$ cat src/rtl/fp_mul_pipe.sv
`default_nettype none
// ============================================================================
//  Module   : fp_mul_pipe
//  Purpose  : Pipelined signed fixed-point (two's complement, Q-format)
//             multiplier with valid/ready handshake, per-operation rounding,
//             selectable saturate/wrap and sticky overflow status.
//  Ports    : clk, rst (async, active-low)
//             in_valid / in_ready / a_in / b_in / rnd_mode : operand side
//             out_valid / out_ready / mult_out / overflow  : result side
//             ovf_sticky / clr_ovf                         : overflow status
//  Revision : 1.0  initial release
// ============================================================================
module fp_mul_pipe #(
  parameter int N    = 16,
  parameter int Q    = 12,
  parameter int PIPE = 3,
  parameter int SAT  = 1
) (
  input  logic         clk,
  input  logic         rst,
  input  logic         in_valid,
  output logic         in_ready,
  input  logic [N-1:0] a_in,
  input  logic [N-1:0] b_in,
  input  logic         rnd_mode,
  output logic         out_valid,
  input  logic         out_ready,
  output logic [N-1:0] mult_out,
  output logic         overflow,
  output logic         ovf_sticky,
  input  logic         clr_ovf
);

  localparam int PW = 2 * N;      // exact product width
  localparam int RW = 2 * N + 1;  // rounding width, one guard bit so +half never wraps

  localparam logic [RW-1:0] c_rnd_half = {{(RW-1){1'b0}}, 1'b1} << (Q - 1);
  localparam logic [N-1:0]  c_max      = {1'b0, {(N-1){1'b1}}};
  localparam logic [N-1:0]  c_min      = {1'b1, {(N-1){1'b0}}};

  // Exact 2N-bit signed product; operands sign-extended so the multiply is
  // carried out at full width regardless of context sizing.
  function automatic logic [PW-1:0] mul_full(input logic [N-1:0] a,
                                             input logic [N-1:0] b);
    logic signed [PW-1:0] ax;
    logic signed [PW-1:0] bx;
    ax = $signed({{N{a[N-1]}}, a});
    bx = $signed({{N{b[N-1]}}, b});
    return ax * bx;
  endfunction

  // Rescale by 2^-Q with optional round-half-up, then range check and
  // saturate/wrap. Returns {overflow, value}.
  function automatic logic [N:0] finish(input logic [PW-1:0] p,
                                        input logic          rnd);
    logic signed [RW-1:0] s;
    logic signed [RW-1:0] r;
    logic [RW-N:0]        hi;
    logic                 ovf;
    logic [N-1:0]         val;
    s   = {p[PW-1], p} + (rnd ? c_rnd_half : {RW{1'b0}});
    r   = s >>> Q;
    // In range only when every bit from the result sign upward agrees.
    hi  = r[RW-1:N-1];
    ovf = ~((&hi) | ~(|hi));
    if (ovf && (SAT != 0)) begin
      val = r[RW-1] ? c_min : c_max;
    end else begin
      val = r[N-1:0];
    end
    return {ovf, val};
  endfunction

  // --------------------------------------------------------------------------
  // Handshake: the whole pipe freezes while the output is held by downstream.
  // --------------------------------------------------------------------------
  logic [PIPE-1:0] r_vld;
  logic [PIPE:0]   w_vld_shift;
  logic            w_stall;
  logic            w_adv;
  logic [N:0]      w_res;   // {overflow, value} of the last stage

  assign out_valid   = r_vld[PIPE-1];
  assign w_stall     = out_valid & ~out_ready;
  assign w_adv       = ~w_stall;
  assign in_ready    = ~w_stall;
  assign w_vld_shift = {r_vld, in_valid};

  always_ff @(posedge clk or negedge rst) begin
    if (!rst) begin
      r_vld <= '0;
    end else if (w_adv) begin
      r_vld <= w_vld_shift[PIPE-1:0];
    end
  end

  // --------------------------------------------------------------------------
  // Datapath. Stage 1 captures operands; the multiply, the round/saturate and
  // any extra latency are spread over the remaining stages.
  // --------------------------------------------------------------------------
  generate
    if (PIPE == 1) begin : g_pipe1
      logic [N:0] r_res;
      always_ff @(posedge clk or negedge rst) begin
        if (!rst) begin
          r_res <= '0;
        end else if (w_adv) begin
          r_res <= finish(mul_full(a_in, b_in), rnd_mode);
        end
      end
      assign w_res = r_res;
    end else if (PIPE == 2) begin : g_pipe2
      logic [N-1:0] r_s1_a;
      logic [N-1:0] r_s1_b;
      logic         r_s1_rnd;
      logic [N:0]   r_res;
      always_ff @(posedge clk or negedge rst) begin
        if (!rst) begin
          r_s1_a   <= '0;
          r_s1_b   <= '0;
          r_s1_rnd <= 1'b0;
          r_res    <= '0;
        end else if (w_adv) begin
          r_s1_a   <= a_in;
          r_s1_b   <= b_in;
          r_s1_rnd <= rnd_mode;
          r_res    <= finish(mul_full(r_s1_a, r_s1_b), r_s1_rnd);
        end
      end
      assign w_res = r_res;
    end else begin : g_pipen
      logic [N-1:0]  r_s1_a;
      logic [N-1:0]  r_s1_b;
      logic          r_s1_rnd;
      logic [PW-1:0] r_s2_p;
      logic          r_s2_rnd;
      // r_stg[2] holds the finished result; higher indices only add latency.
      logic [N:0]    r_stg [2:PIPE-1];
      always_ff @(posedge clk or negedge rst) begin
        if (!rst) begin
          r_s1_a   <= '0;
          r_s1_b   <= '0;
          r_s1_rnd <= 1'b0;
          r_s2_p   <= '0;
          r_s2_rnd <= 1'b0;
          for (int k = 2; k < PIPE; k++) begin
            r_stg[k] <= '0;
          end
        end else if (w_adv) begin
          r_s1_a   <= a_in;
          r_s1_b   <= b_in;
          r_s1_rnd <= rnd_mode;
          r_s2_p   <= mul_full(r_s1_a, r_s1_b);
          r_s2_rnd <= r_s1_rnd;
          r_stg[2] <= finish(r_s2_p, r_s2_rnd);
          for (int k = 3; k < PIPE; k++) begin
            r_stg[k] <= r_stg[k-1];
          end
        end
      end
      assign w_res = r_stg[PIPE-1];
    end
  endgenerate

  assign mult_out = w_res[N-1:0];
  assign overflow = w_res[N];

  // Set has priority over clear so an overflow emitted alongside a clear is
  // never lost.
  always_ff @(posedge clk or negedge rst) begin
    if (!rst) begin
      ovf_sticky <= 1'b0;
    end else if (out_valid && out_ready && overflow) begin
      ovf_sticky <= 1'b1;
    end else if (clr_ovf) begin
      ovf_sticky <= 1'b0;
    end
  end

endmodule
`default_nettype wire

$ cat config.mk
export PLATFORM = asap7
export DESIGN_NAME = fp_mul_pipe
export DESIGN_NICKNAME = d
export VERILOG_FILES = /design/src/rtl/fp_mul_pipe.sv
export SDC_FILE = /design/constraint.sdc
export NUM_CORES = 1
export LEC_CHECK = 0
export ABC_CLOCK_PERIOD_IN_PS = 2150
export BUFFER_PORTS_ARGS = -buffer_cell BUFx4_ASAP7_75t_R
export CAP_MARGIN = 20
export CORE_MARGIN = 0.5
export CORE_UTILIZATION = 68
export CORNER = WC
export DETAILED_ROUTE_END_ITERATION = 7
export GPL_TIMING_DRIVEN = 0
export PLACE_DENSITY = 0.95
export SLEW_MARGIN = 10
export SYNTH_ARGS = -nofsm -noshare
export SYNTH_HDL_FRONTEND = slang
export SYNTH_SLANG_ARGS = --single-unit
export TNS_END_PERCENT = 30
$ cat constraint.sdc
# times in ps, capacitances in fF
create_clock -name clk -period 2150 [get_ports clk]
set_input_delay 430 -clock clk [delete_from_list [all_inputs] [get_ports clk]]
set_output_delay 430 -clock clk [all_outputs]
set_load 2 [all_outputs]
==> results of run 1 <==
## synthesized netlist by cell type, drive strengths merged
cell type / count
AND4: 9
OAI21: 30
OA222: 1
AO32: 3
OA21: 55
FA: 230
AND3: 14
OA31: 5
INV: 429
AO21: 62
NOR3: 1
AOI211: 4
MAJ: 50
OR3: 51
OR4: 16
XNOR2: 67
TIEHI: 1
OA22: 1
OA211: 12
AOI21: 7
DFFASRHQN: 76
NAND3: 1
OAI22: 2
BUF: 99
NOR2: 280
AO221: 6
OR2: 37
AO31: 1
NAND2: 41
XOR2: 55
AO211: 3
AND5: 1
AOI22: 7
AND2: 55
OR5: 4
## logic make-up after synthesis
logic type,Yosys count
DFF,76
other,1
buffers and inverters,528
and+or+nand+nor,510
adders and majority gates,280
xor gates and xnor gates,122
AOI/OAI and AO/OA,199
## final timing paths
check	end	slack, ps
setup / recovery	g_pipen.r_s2_p[30]$_DFFE_PN0N_	636
hold / removal	r_vld[2]$_DFFE_PN0N_	83
setup reg to reg	g_pipen.r_s2_p[30]$_DFFE_PN0N_	636
hold reg to reg	r_vld[2]$_DFFE_PN0N_	83
max in group asynchronous	g_pipen.r_s1_a[15]$_DFFE_PN0N_	1717
min in group asynchronous	r_vld[0]$_DFFE_PN0N_	334
## per-layer routing
| layer | GRT usage, % | vias up | part of all wire (%) |
|---|---|---|---|
| M7 | 0 | - | 0 |
| M3 | 36.6 | 1277 | 55 |
| M6 | 0 | 0 | 0.20 |
| M5 | 3.24 | 8 | 3.2 |
| M1 | - | 4821 | - |
| M4 | 5.29 | 125 | 16 |
| M2 | 32.8 | 7694 | 25 |
## metrics by stage
stage,cells,hold WS (ps)
final,1989,83.1
after floorplan,1791,77.1
after global placement,1972,79.7
after global routing,1989,83.1
after CTS,1987,81.5
after detailed placement,1972,82.2
## flip-flops by register name, summed over array words and instances, names as in the netlist
signal / count
r_vld: 3
g_pipen.r_s2_rnd: 1
ovf_sticky: 1
g_pipen.r_s1_rnd: 1
g_pipen.r_stg: 17
g_pipen.r_s1_b: 16
g_pipen.r_s2_p: 21
g_pipen.r_s1_a: 16
## cell type report
class / count / area (µm²) / share of cell area, %
Clock inverter: 4 / 0.569 / 0.269
Clock buffer: 11 / 1.33 / 0.628
Tie cell: 76 / 3.32 / 1.57
Buffer: 99 / 7.67 / 3.63
Tap cell: 124 / 3.62 / 1.71
Sequential cell: 76 / 28.8 / 13.6
Multi-Input combinational cell: 1111 / 141 / 66.6
Inverter: 429 / 18.8 / 8.88
Timing Repair Buffer: 59 / 6.46 / 3.06
==> summary.txt, run 1 <==
Drt
  – Pre-antenna DRT Iters: 4
  – M4 routed WL: between 600 and 700 µm
  – Initial DRC Count: roughly 360
  – Vias: 13925
  – Vias/cell: 7.00
  – WL M2: between 1 and 1.5 mm
  – M3 wire length: approximately 2.2 mm
  – WL final: just over 4 mm
  – Drt wl/cell: 2.03 µm
  – Post-route ant nets: 0
  – Number of remaining DRC errors: 0

Cells and area
  – Commonest non-fill, non-tap cells in the layout: 429 x INVx1, 280 x NOR2x1, 230 x FAx1, 92 x BUFx2
  – Area grow syn2layout: 7.78%
  – Share of cells above drive strength 1: about 28%
  – Number of fill cells: 1178
  – Final core occ: about three quarters
  – Ant diodes: 0
  – Final instance area: ~210 µm²
  – Most common cell after layout, fill and taps aside: INVx1
  – Final nets: ~2100

Die
  – Die Wd: between 15 and 20 µm
  – Core area: 283 µm²
  – IO Pins: 58
  – Die Ht: approximately 18 µm
  – Row count: 62
  – Die area: 323 µm²
  – Starting density of the core: 69.3%

Yosys
  – Sequential area share after synthesis: between 10% and 20%
  – Synth Instances: 1716
  – Post-synthesis adder-cell area fraction: 27.3%
  – Simple-gate share of the synthesized area: 23.1%
  – Largest family of logic cells by synthesized area: adder cells
  – Top post-synthesis cells by area: FAx1 24%, DFFASRHQNx1 15%, NOR2x1 12%, INVx1 9.6%, XNOR2x2 5.5%
  – XOR/XNOR share of the synthesized area: 9.98%
  – Mean Syn Cell Area: ~0.11 µm²
  – Yosys top cell area share: between 20% and 30%
  – FF+latch count, synth: 76
  – Netlist Area Pre-Place: between 150 and 200 µm²
  – Synth cell types: just over 40
  – Synth Warn #: 1
  – Synth area leader: FAx1
  – Complex-gate fraction of the synthesized area: between 10% and 20%

Place
  – Dpl ws: approximately 650 ps
  – Placer Congestion: 0.642
  – IO Port Bufs: 57
  – HPWL after DPL: roughly 3.4 mm
  – Placed Instance Area: 209 µm²

GRT
  – Total GRT Usage: 16.0%
  – GRT overflow: 0
  – First-pass GRT wire length: 6.63 mm
  – Number of global-route vias before repair: about 14000
  – Largest net degree at the start of global routing: 77

STA
  – Worst-Margin Slew: ~240 ps
  – # setup viols final: 0
  – Post-layout min period: approximately 1500 ps
  – Max Freq: between 600 and 700 MHz
  – RSZ-0062 raised after global routing: no
  – Fin crit share: 70.4%
  – Slew headroom: a little under a quarter
  – Clock Skew: 9.22 ps
  – Final max-slew violation count: 0
  – Final Hold Vio Count: 0
  – Setup ws final: approximately 640 ps
  – Fin Setup TNS: 0 ps

CTS
  – CTS Buffer Depth: 2
  – Root buffer cell: BUFx4
  – H-tree depth: 3
  – Post-CTS resize count: 0
  – CTS tree: built
  – CTS Hold Bufs: 0
  – Clk pin slew, worst setup/hold paths: about 39 ps
  – Worst-Skew Late Latency: approximately 100 ps
  – TritonCTS buffer count: 9
  – Postcts setup bufs: 0
  – CTS Sinks: 76

Min path
  – Hold path start: r_vld[1]$_DFFE_PN0N_
  – Hold Path Class: reg2reg
  – Hold Path Cell Cnt: 1

Worst setup path
  – Crit path launch type: flop
  – WP depth: 27
  – Worst r2r src: g_pipen.r_s1_b[5]$_DFFE_PN0N_
  – Register-to-Register Path Depth: 27
  – Top Family by Delay on Critical Path: adder cells
  – Crit-path most repeated cell: MAJx2
  – CP bufs+invs: 6
  – Arrival time at the worst endpoint: roughly 1600 ps
  – Required time worst endpoint: approximately 2200 ps
  – CP startpoint: g_pipen.r_s1_b[5]$_DFFE_PN0N_
  – CP peak stage delay: 125 ps
  – CP Class: reg2reg
  – Crit path max fanout: 10
  – Crit. End Element: flop
  – Crit-path slowest cell: FAx1

Run status
  – Outcome: finished, final reports clean

Job
  – Max_cap viols: 0
Power of run 1 is not shown: default switching activity piles up to over one toggle a cycle in this logic, so the estimate is an artifact.
==> inputs of run 2 (changes only) <==
ABC_CLOCK_PERIOD_IN_PS = 1510   (was 2150)
CORE_UTILIZATION = 64   (was 68)
PLACE_DENSITY = 0.91   (was 0.95)
clock period = 1510 ps   (was 2150 ps; I/O delays follow)
==> summary.txt, run 2 (synthesis results as in run 1) <==
Drt
  – Post-route ant nets: 0 (unchanged)
  – Number of remaining DRC errors: 0 (unchanged)
  – Vias/cell: 6.81 (-2.7%)
  – WL final: 3.78 mm (-6.2%)
  – Vias: 13637 (-2.1%)
  – Initial DRC Count: 294 (-18%)
  – Pre-antenna DRT Iters: 4 (unchanged)
  – Drt wl/cell: 1.89 µm (-6.8%)

Cells and area
  – Number of fill cells: 1309 (+11%)
  – Most flops, register: g_pipen.r_s2_p
  – Max reg flops: 21 (unchanged)
  – Commonest non-fill, non-tap cells in the layout: 429 x INVx1, 280 x NOR2x1, 230 x FAx1, 97 x BUFx2
  – Largest regs: g_pipen.r_s2_p (21), g_pipen.r_stg (17)
  – Share of cells above drive strength 1: 28.3% (+0.35 points)
  – Area grow syn2layout: 8.12%
  – Final nets: 2137 (+0.38%)
  – Most common cell after layout, fill and taps aside: INVx1
  – Final core occ: 70.3% (-4.4 points)
  – Ant diodes: 0 (unchanged)

STA
  – Final Hold Vio Count: 0 (unchanged)
  – Final max-slew violation count: 0 (unchanged)
  – Post-layout min period: 1461 ps (-52.3 ps)
  – RSZ-0062 raised after global routing: no
  – Max Freq: 684 MHz (+3.6%)
  – Slew headroom: 26.4% (+2.6 points)
  – Fin Setup TNS: 0 ps (unchanged)
  – Worst-Margin Slew: 236 ps (-8.36 ps)
  – # setup viols final: 0 (unchanged)
  – Clock Skew: 7.20 ps (-2.03 ps)
  – Fin crit share: 96.8% (+26 points)

CTS
  – CTS Hold Bufs: 0 (unchanged)
  – H-tree depth: 3 (unchanged)
  – CTS tree: built
  – Root buffer cell: BUFx4
  – Clk pin slew, worst setup/hold paths: 40 ps (about the same)
  – CTS Buffer Depth: 2 (unchanged)
  – CTS Sinks: 76 (unchanged)
  – Worst-Skew Late Latency: 99 ps (-2 ps)
  – TritonCTS buffer count: 9 (unchanged)

Worst setup path
  – CP bufs+invs: 6 (unchanged)
  – CP peak stage delay: 121 ps (-4 ps)
  – Required time worst endpoint: 1581 ps (-640 ps)
  – Top Family by Delay on Critical Path: adder cells
  – Crit-path most repeated cell: MAJx2
  – Worst r2r src: g_pipen.r_s1_a[15]$_DFFE_PN0N_
  – Register-to-Register Path Depth: 27 (unchanged)
  – Crit-path slowest cell: DFFASRHQNx1
  – CP startpoint: g_pipen.r_s1_a[15]$_DFFE_PN0N_
  – Setup crit end: g_pipen.r_s2_p[30]$_DFFE_PN0N_
  – Worst r2r dst: g_pipen.r_s2_p[30]$_DFFE_PN0N_
  – Worst R2R Setup Slack: 49 ps (-588 ps)
  – CP Class: reg2reg
  – Arrival time at the worst endpoint: 1532 ps (-52 ps)
  – Crit path max fanout: 10 (unchanged)
  – Crit. End Element: flop
  – Crit path launch type: flop
  – WP depth: 27 (unchanged)

Die
  – IO Pins: 58 (unchanged)
  – Die Ht: 18.5 µm (+2.9%)
  – Die Wd: 18.5 µm (+2.9%)
  – Row count: 64 (+3.2%)
  – Core area: 301 µm² (+6.5%)
  – Starting density of the core: 65.0% (-4.2 points)
  – Die area: 342 µm² (+5.9%)

Place
  – Placer Congestion: 0.626 (-2.6%)
  – HPWL after DPL: 3.27 mm (-5.0%)
  – IO Port Bufs: 57 (unchanged)

Job
  – Max_cap viols: 0 (unchanged)

Min path
  – Hold Path Class: reg2reg

GRT
  – GRT overflow: 0 (unchanged)
  – Total GRT Usage: 14.3% (-1.8 points)
  – Largest net degree at the start of global routing: 77 (unchanged)
  – Number of global-route vias before repair: 13445 (-2.1%)
  – First-pass GRT wire length: 6.32 mm (-4.7%)

Run status
  – Outcome: finished, final reports clean
run 2: cell types whose count changed in the layout (fill, tap and decap cells not counted):
cell	delta
CKINVDCx5p33	-1
BUFx2	+5
BUFx10	-1
INVx6	+1
INVx5	+1
BUFx8	+1
BUFx6f	+1
BUFx3	+3
INVx4	-1
run 2: worst min-delay path by stage:
stage / startpoint / to / cells after the start
after global placement: r_vld[1]$_DFFE_PN0N_ / r_vld[2]$_DFFE_PN0N_ / 1
final: r_vld[1]$_DFFE_PN0N_ / r_vld[2]$_DFFE_PN0N_ / 1
after detailed placement: r_vld[1]$_DFFE_PN0N_ / r_vld[2]$_DFFE_PN0N_ / 1
after floorplan: r_vld[1]$_DFFE_PN0N_ / r_vld[2]$_DFFE_PN0N_ / 1
after CTS: r_vld[1]$_DFFE_PN0N_ / r_vld[2]$_DFFE_PN0N_ / 1
after global routing: r_vld[1]$_DFFE_PN0N_ / r_vld[2]$_DFFE_PN0N_ / 1
run 2: area by class of cell:
type | instances | area, µm² | share of cell area [%]
Clock buffer | 12 | 1.37 | 0.647
Multi-Input combinational cell | 1111 | 141 | 66.4
Clock inverter | 4 | 0.379 | 0.179
Sequential cell | 76 | 28.8 | 13.6
Inverter | 429 | 18.8 | 8.85
Tap cell | 128 | 3.73 | 1.76
Buffer | 99 | 7.68 | 3.62
Timing Repair Buffer | 67 | 7.14 | 3.37
Tie cell | 76 | 3.32 | 1.57
run 2: layer usage:
layer | routed length (µm) | vias to the layer above | GRT usage, % | share of wire (%)
M7 | 0 | - | 0 | 0
M1 | - | 4837 | - | -
M3 | 2070 | 992 | 32.2 | 55
M4 | 571 | 78 | 4.45 | 15
M6 | 4 | 0 | 0 | 0.11
M2 | 1070 | 7725 | 30.3 | 28
M5 | 70 | 5 | 2.11 | 1.8
run 2: repair_timing:
| action | CTS | global route |
|---|---|---|
| endpoints found under the setup margin | 0 | 4 |
| setup buffers | 0 | 8 |
| hold endpoints to repair | 0 | 0 |
| resized for setup | 0 | 1 |
run 2: per-stage QoR:
step | setup slack (ps) | hold slack [ps] | std cells | cell area [µm²]
floorplan | 140 | 77.1 | 1791 | 199
global placement | 42.7 | 79.6 | 1976 | 209
detailed placement | 15.2 | 81.0 | 1976 | 209
CTS | 11.8 | 77.7 | 1992 | 211
global route | 7.30 | 82.1 | 2002 | 212
finish | 48.6 | 75.7 | 2002 | 212
Power of run 2 is left out for the same reason.
==> inputs of run 3 (changes only) <==
CELL_PAD_IN_SITES_DETAIL_PLACEMENT = 1   (was default)
CELL_PAD_IN_SITES_GLOBAL_PLACEMENT = 1   (was default)
CORE_UTILIZATION = 50   (was 64)
==> summary.txt, run 3 (synthesis results as in run 1) <==
Run status
  – Outcome: finished, final reports clean

Cells and area
  – Max reg flops: 21 (unchanged)
  – Most flops, register: g_pipen.r_s2_p
  – Largest regs: g_pipen.r_s2_p (21), g_pipen.r_stg (17)
  – Final nets: 2136 (-0.047%)
  – Commonest non-fill, non-tap cells in the layout: 429 x INVx1, 280 x NOR2x1, 230 x FAx1, 94 x BUFx2
  – Most common cell after layout, fill and taps aside: INVx1
  – Ant diodes: 0 (unchanged)
  – Area grow syn2layout: 8.42%
  – Share of cells above drive strength 1: 28.2% (-0.038 points)
  – Final core occ: 54.7% (-16 points)

STA
  – Slew headroom: 25.3% (-1.1 points)
  – Final max-slew violation count: 0 (unchanged)
  – Post-layout min period: 1475 ps (+13.4 ps)
  – Final Hold Vio Count: 0 (unchanged)
  – RSZ-0062 raised after global routing: yes
  – Worst-Margin Slew: 239 ps (+3.51 ps)
  – Fin crit share: 97.7% (+0.89 points)
  – # setup viols final: 0 (unchanged)
  – Clock Skew: 9.66 ps (+2.46 ps)
  – Max Freq: 678 MHz (-0.91%)

Drt
  – WL final: 4.39 mm (+16%)
  – Number of remaining DRC errors: 0 (unchanged)
  – Vias: 13694 (+0.42%)
  – Pre-antenna DRT Iters: 4 (unchanged)
  – Initial DRC Count: 267 (-9.2%)
  – Post-route ant nets: 0 (unchanged)
  – Drt wl/cell: 2.17 µm (+15%)
  – Vias/cell: 6.78 (-0.43%)

Die
  – IO Pins: 58 (unchanged)
  – Die Wd: 20.8 µm (+12%)
  – Die area: 433 µm² (+26%)
  – Starting density of the core: 50.5% (-15 points)
  – Core area: 388 µm² (+29%)
  – Die Ht: 20.8 µm (+12%)
  – Row count: 73 (+14%)

CTS
  – CTS Buffer Depth: 2 (unchanged)
  – CTS Sinks: 76 (unchanged)
  – Clk pin slew, worst setup/hold paths: 44 ps (+4 ps)
  – Root buffer cell: BUFx4
  – CTS Hold Bufs: 0 (unchanged)
  – H-tree depth: 3 (unchanged)
  – CTS tree: built
  – TritonCTS buffer count: 9 (unchanged)
  – Worst-Skew Late Latency: 104 ps (+5 ps)

GRT
  – GRT overflow: 0 (unchanged)
  – First-pass GRT wire length: 7.08 mm (+12%)
  – Total GRT Usage: 12.8% (-1.4 points)
  – Largest net degree at the start of global routing: 77 (unchanged)
  – Number of global-route vias before repair: 14162 (+5.3%)

Worst setup path
  – Crit path launch type: flop
  – Crit path max fanout: 10 (unchanged)
  – Arrival time at the worst endpoint: 1549 ps (+17 ps)
  – Required time worst endpoint: 1585 ps (+4 ps)
  – Crit-path slowest cell: FAx1
  – CP Class: reg2reg
  – Register-to-Register Path Depth: 28 (+3.7%)
  – Crit-path most repeated cell: MAJx2
  – Crit. End Element: flop
  – CP peak stage delay: 96 ps (-25 ps)

Min path
  – Hold Path Cell Cnt: 1 (unchanged)
  – Hold Path Class: reg2reg

Job
  – Max_cap viols: 0 (unchanged)

Place
  – Placer Congestion: 0.585 (-6.5%)
  – IO Port Bufs: 57 (unchanged)
  – HPWL after DPL: 3.79 mm (+16%)
[run 3: cell count changes in the layout (fill, tap and decap cells not counted)]
| cell | change |
|---|---|
| INVx4 | -1 |
| INVx6 | -1 |
| INVx5 | +1 |
| CKINVDCx5p33 | +1 |
| BUFx3 | +3 |
| BUFx10 | -1 |
| BUFx2 | -3 |
[run 3: layout make-up]
| class | count | area, µm² |
|---|---|---|
| clock inverter | 4 | 0.598 |
| multi-input combinational | 1111 | 141 |
| inverter | 429 | 18.8 |
| tap | 146 | 4.26 |
| fill | 2923 | 176 |
| timing repair buffer | 66 | 7.10 |
| clock buffer | 12 | 1.24 |
| tie | 76 | 3.32 |
| sequential | 76 | 28.8 |
| buffer | 99 | 7.70 |
[run 3: path summary, 6_finish.rpt]
path / startpoint / end / slack [ps]
worst max-delay path: g_pipen.r_s1_b[5]$_DFFE_PN0N_ / g_pipen.r_s2_p[30]$_DFFE_PN0N_ / 35
worst min-delay path: r_vld[1]$_DFFE_PN0N_ / r_vld[2]$_DFFE_PN0N_ / 77
worst max register to register: g_pipen.r_s1_b[5]$_DFFE_PN0N_ / g_pipen.r_s2_p[30]$_DFFE_PN0N_ / 35
worst min register to register: r_vld[1]$_DFFE_PN0N_ / r_vld[2]$_DFFE_PN0N_ / 77
max in group asynchronous: rst / g_pipen.r_s1_a[11]$_DFFE_PN0N_ / 1209
min in group asynchronous: rst / g_pipen.r_s2_rnd$_DFFE_PN0N_ / 201
[run 3: timing repair]
| action | 4_1_cts | 5_1_grt |
|---|---|---|
| pin swaps | 1 | 6 |
| setup endpoints to repair | 2 | 4 |
| endpoints found under the hold margin | 0 | 0 |
| gates resized for setup | 0 | 2 |
| setup buffers | 1 | 6 |
[run 3: per-layer routing]
layer | routed length [µm] | global-route usage (%) | vias to the layer above | share of wire [%]
M7 | 0 | 0 | - | 0
M5 | 39 | 1.25 | 8 | 0.89
M4 | 511 | 3.77 | 49 | 12
M3 | 2480 | 29.7 | 758 | 56
M6 | 7 | 0 | 0 | 0.16
M2 | 1350 | 26.9 | 8046 | 31
M1 | - | - | 4833 | -
[run 3: worst max-delay path: cells and delay by family (launching register included)]
family	cells	cell delay (ps)
AND/OR/NAND/NOR	2	71
adder cells (fa/ha/maj)	12	701
buffers and inverters	7	319
flip-flops	1	87
AO/OA/AOI/OAI	7	260
[run 3: through the flow]
step                TNS, ps  std cells  cell area [µm²]  worst slack, ps  hold slack (ps)
CTS                       0       2011              211             2.70             77.8
global route          -18.0       2019              213            -12.1             81.0
detailed placement        0       1994              209             5.41             83.0
floorplan                 0       1791              199              140             77.1
finish                    0       2019              213             35.1             77.3
global placement          0       1994              209             33.9             79.7
Power of run 3 is left out for the same reason.
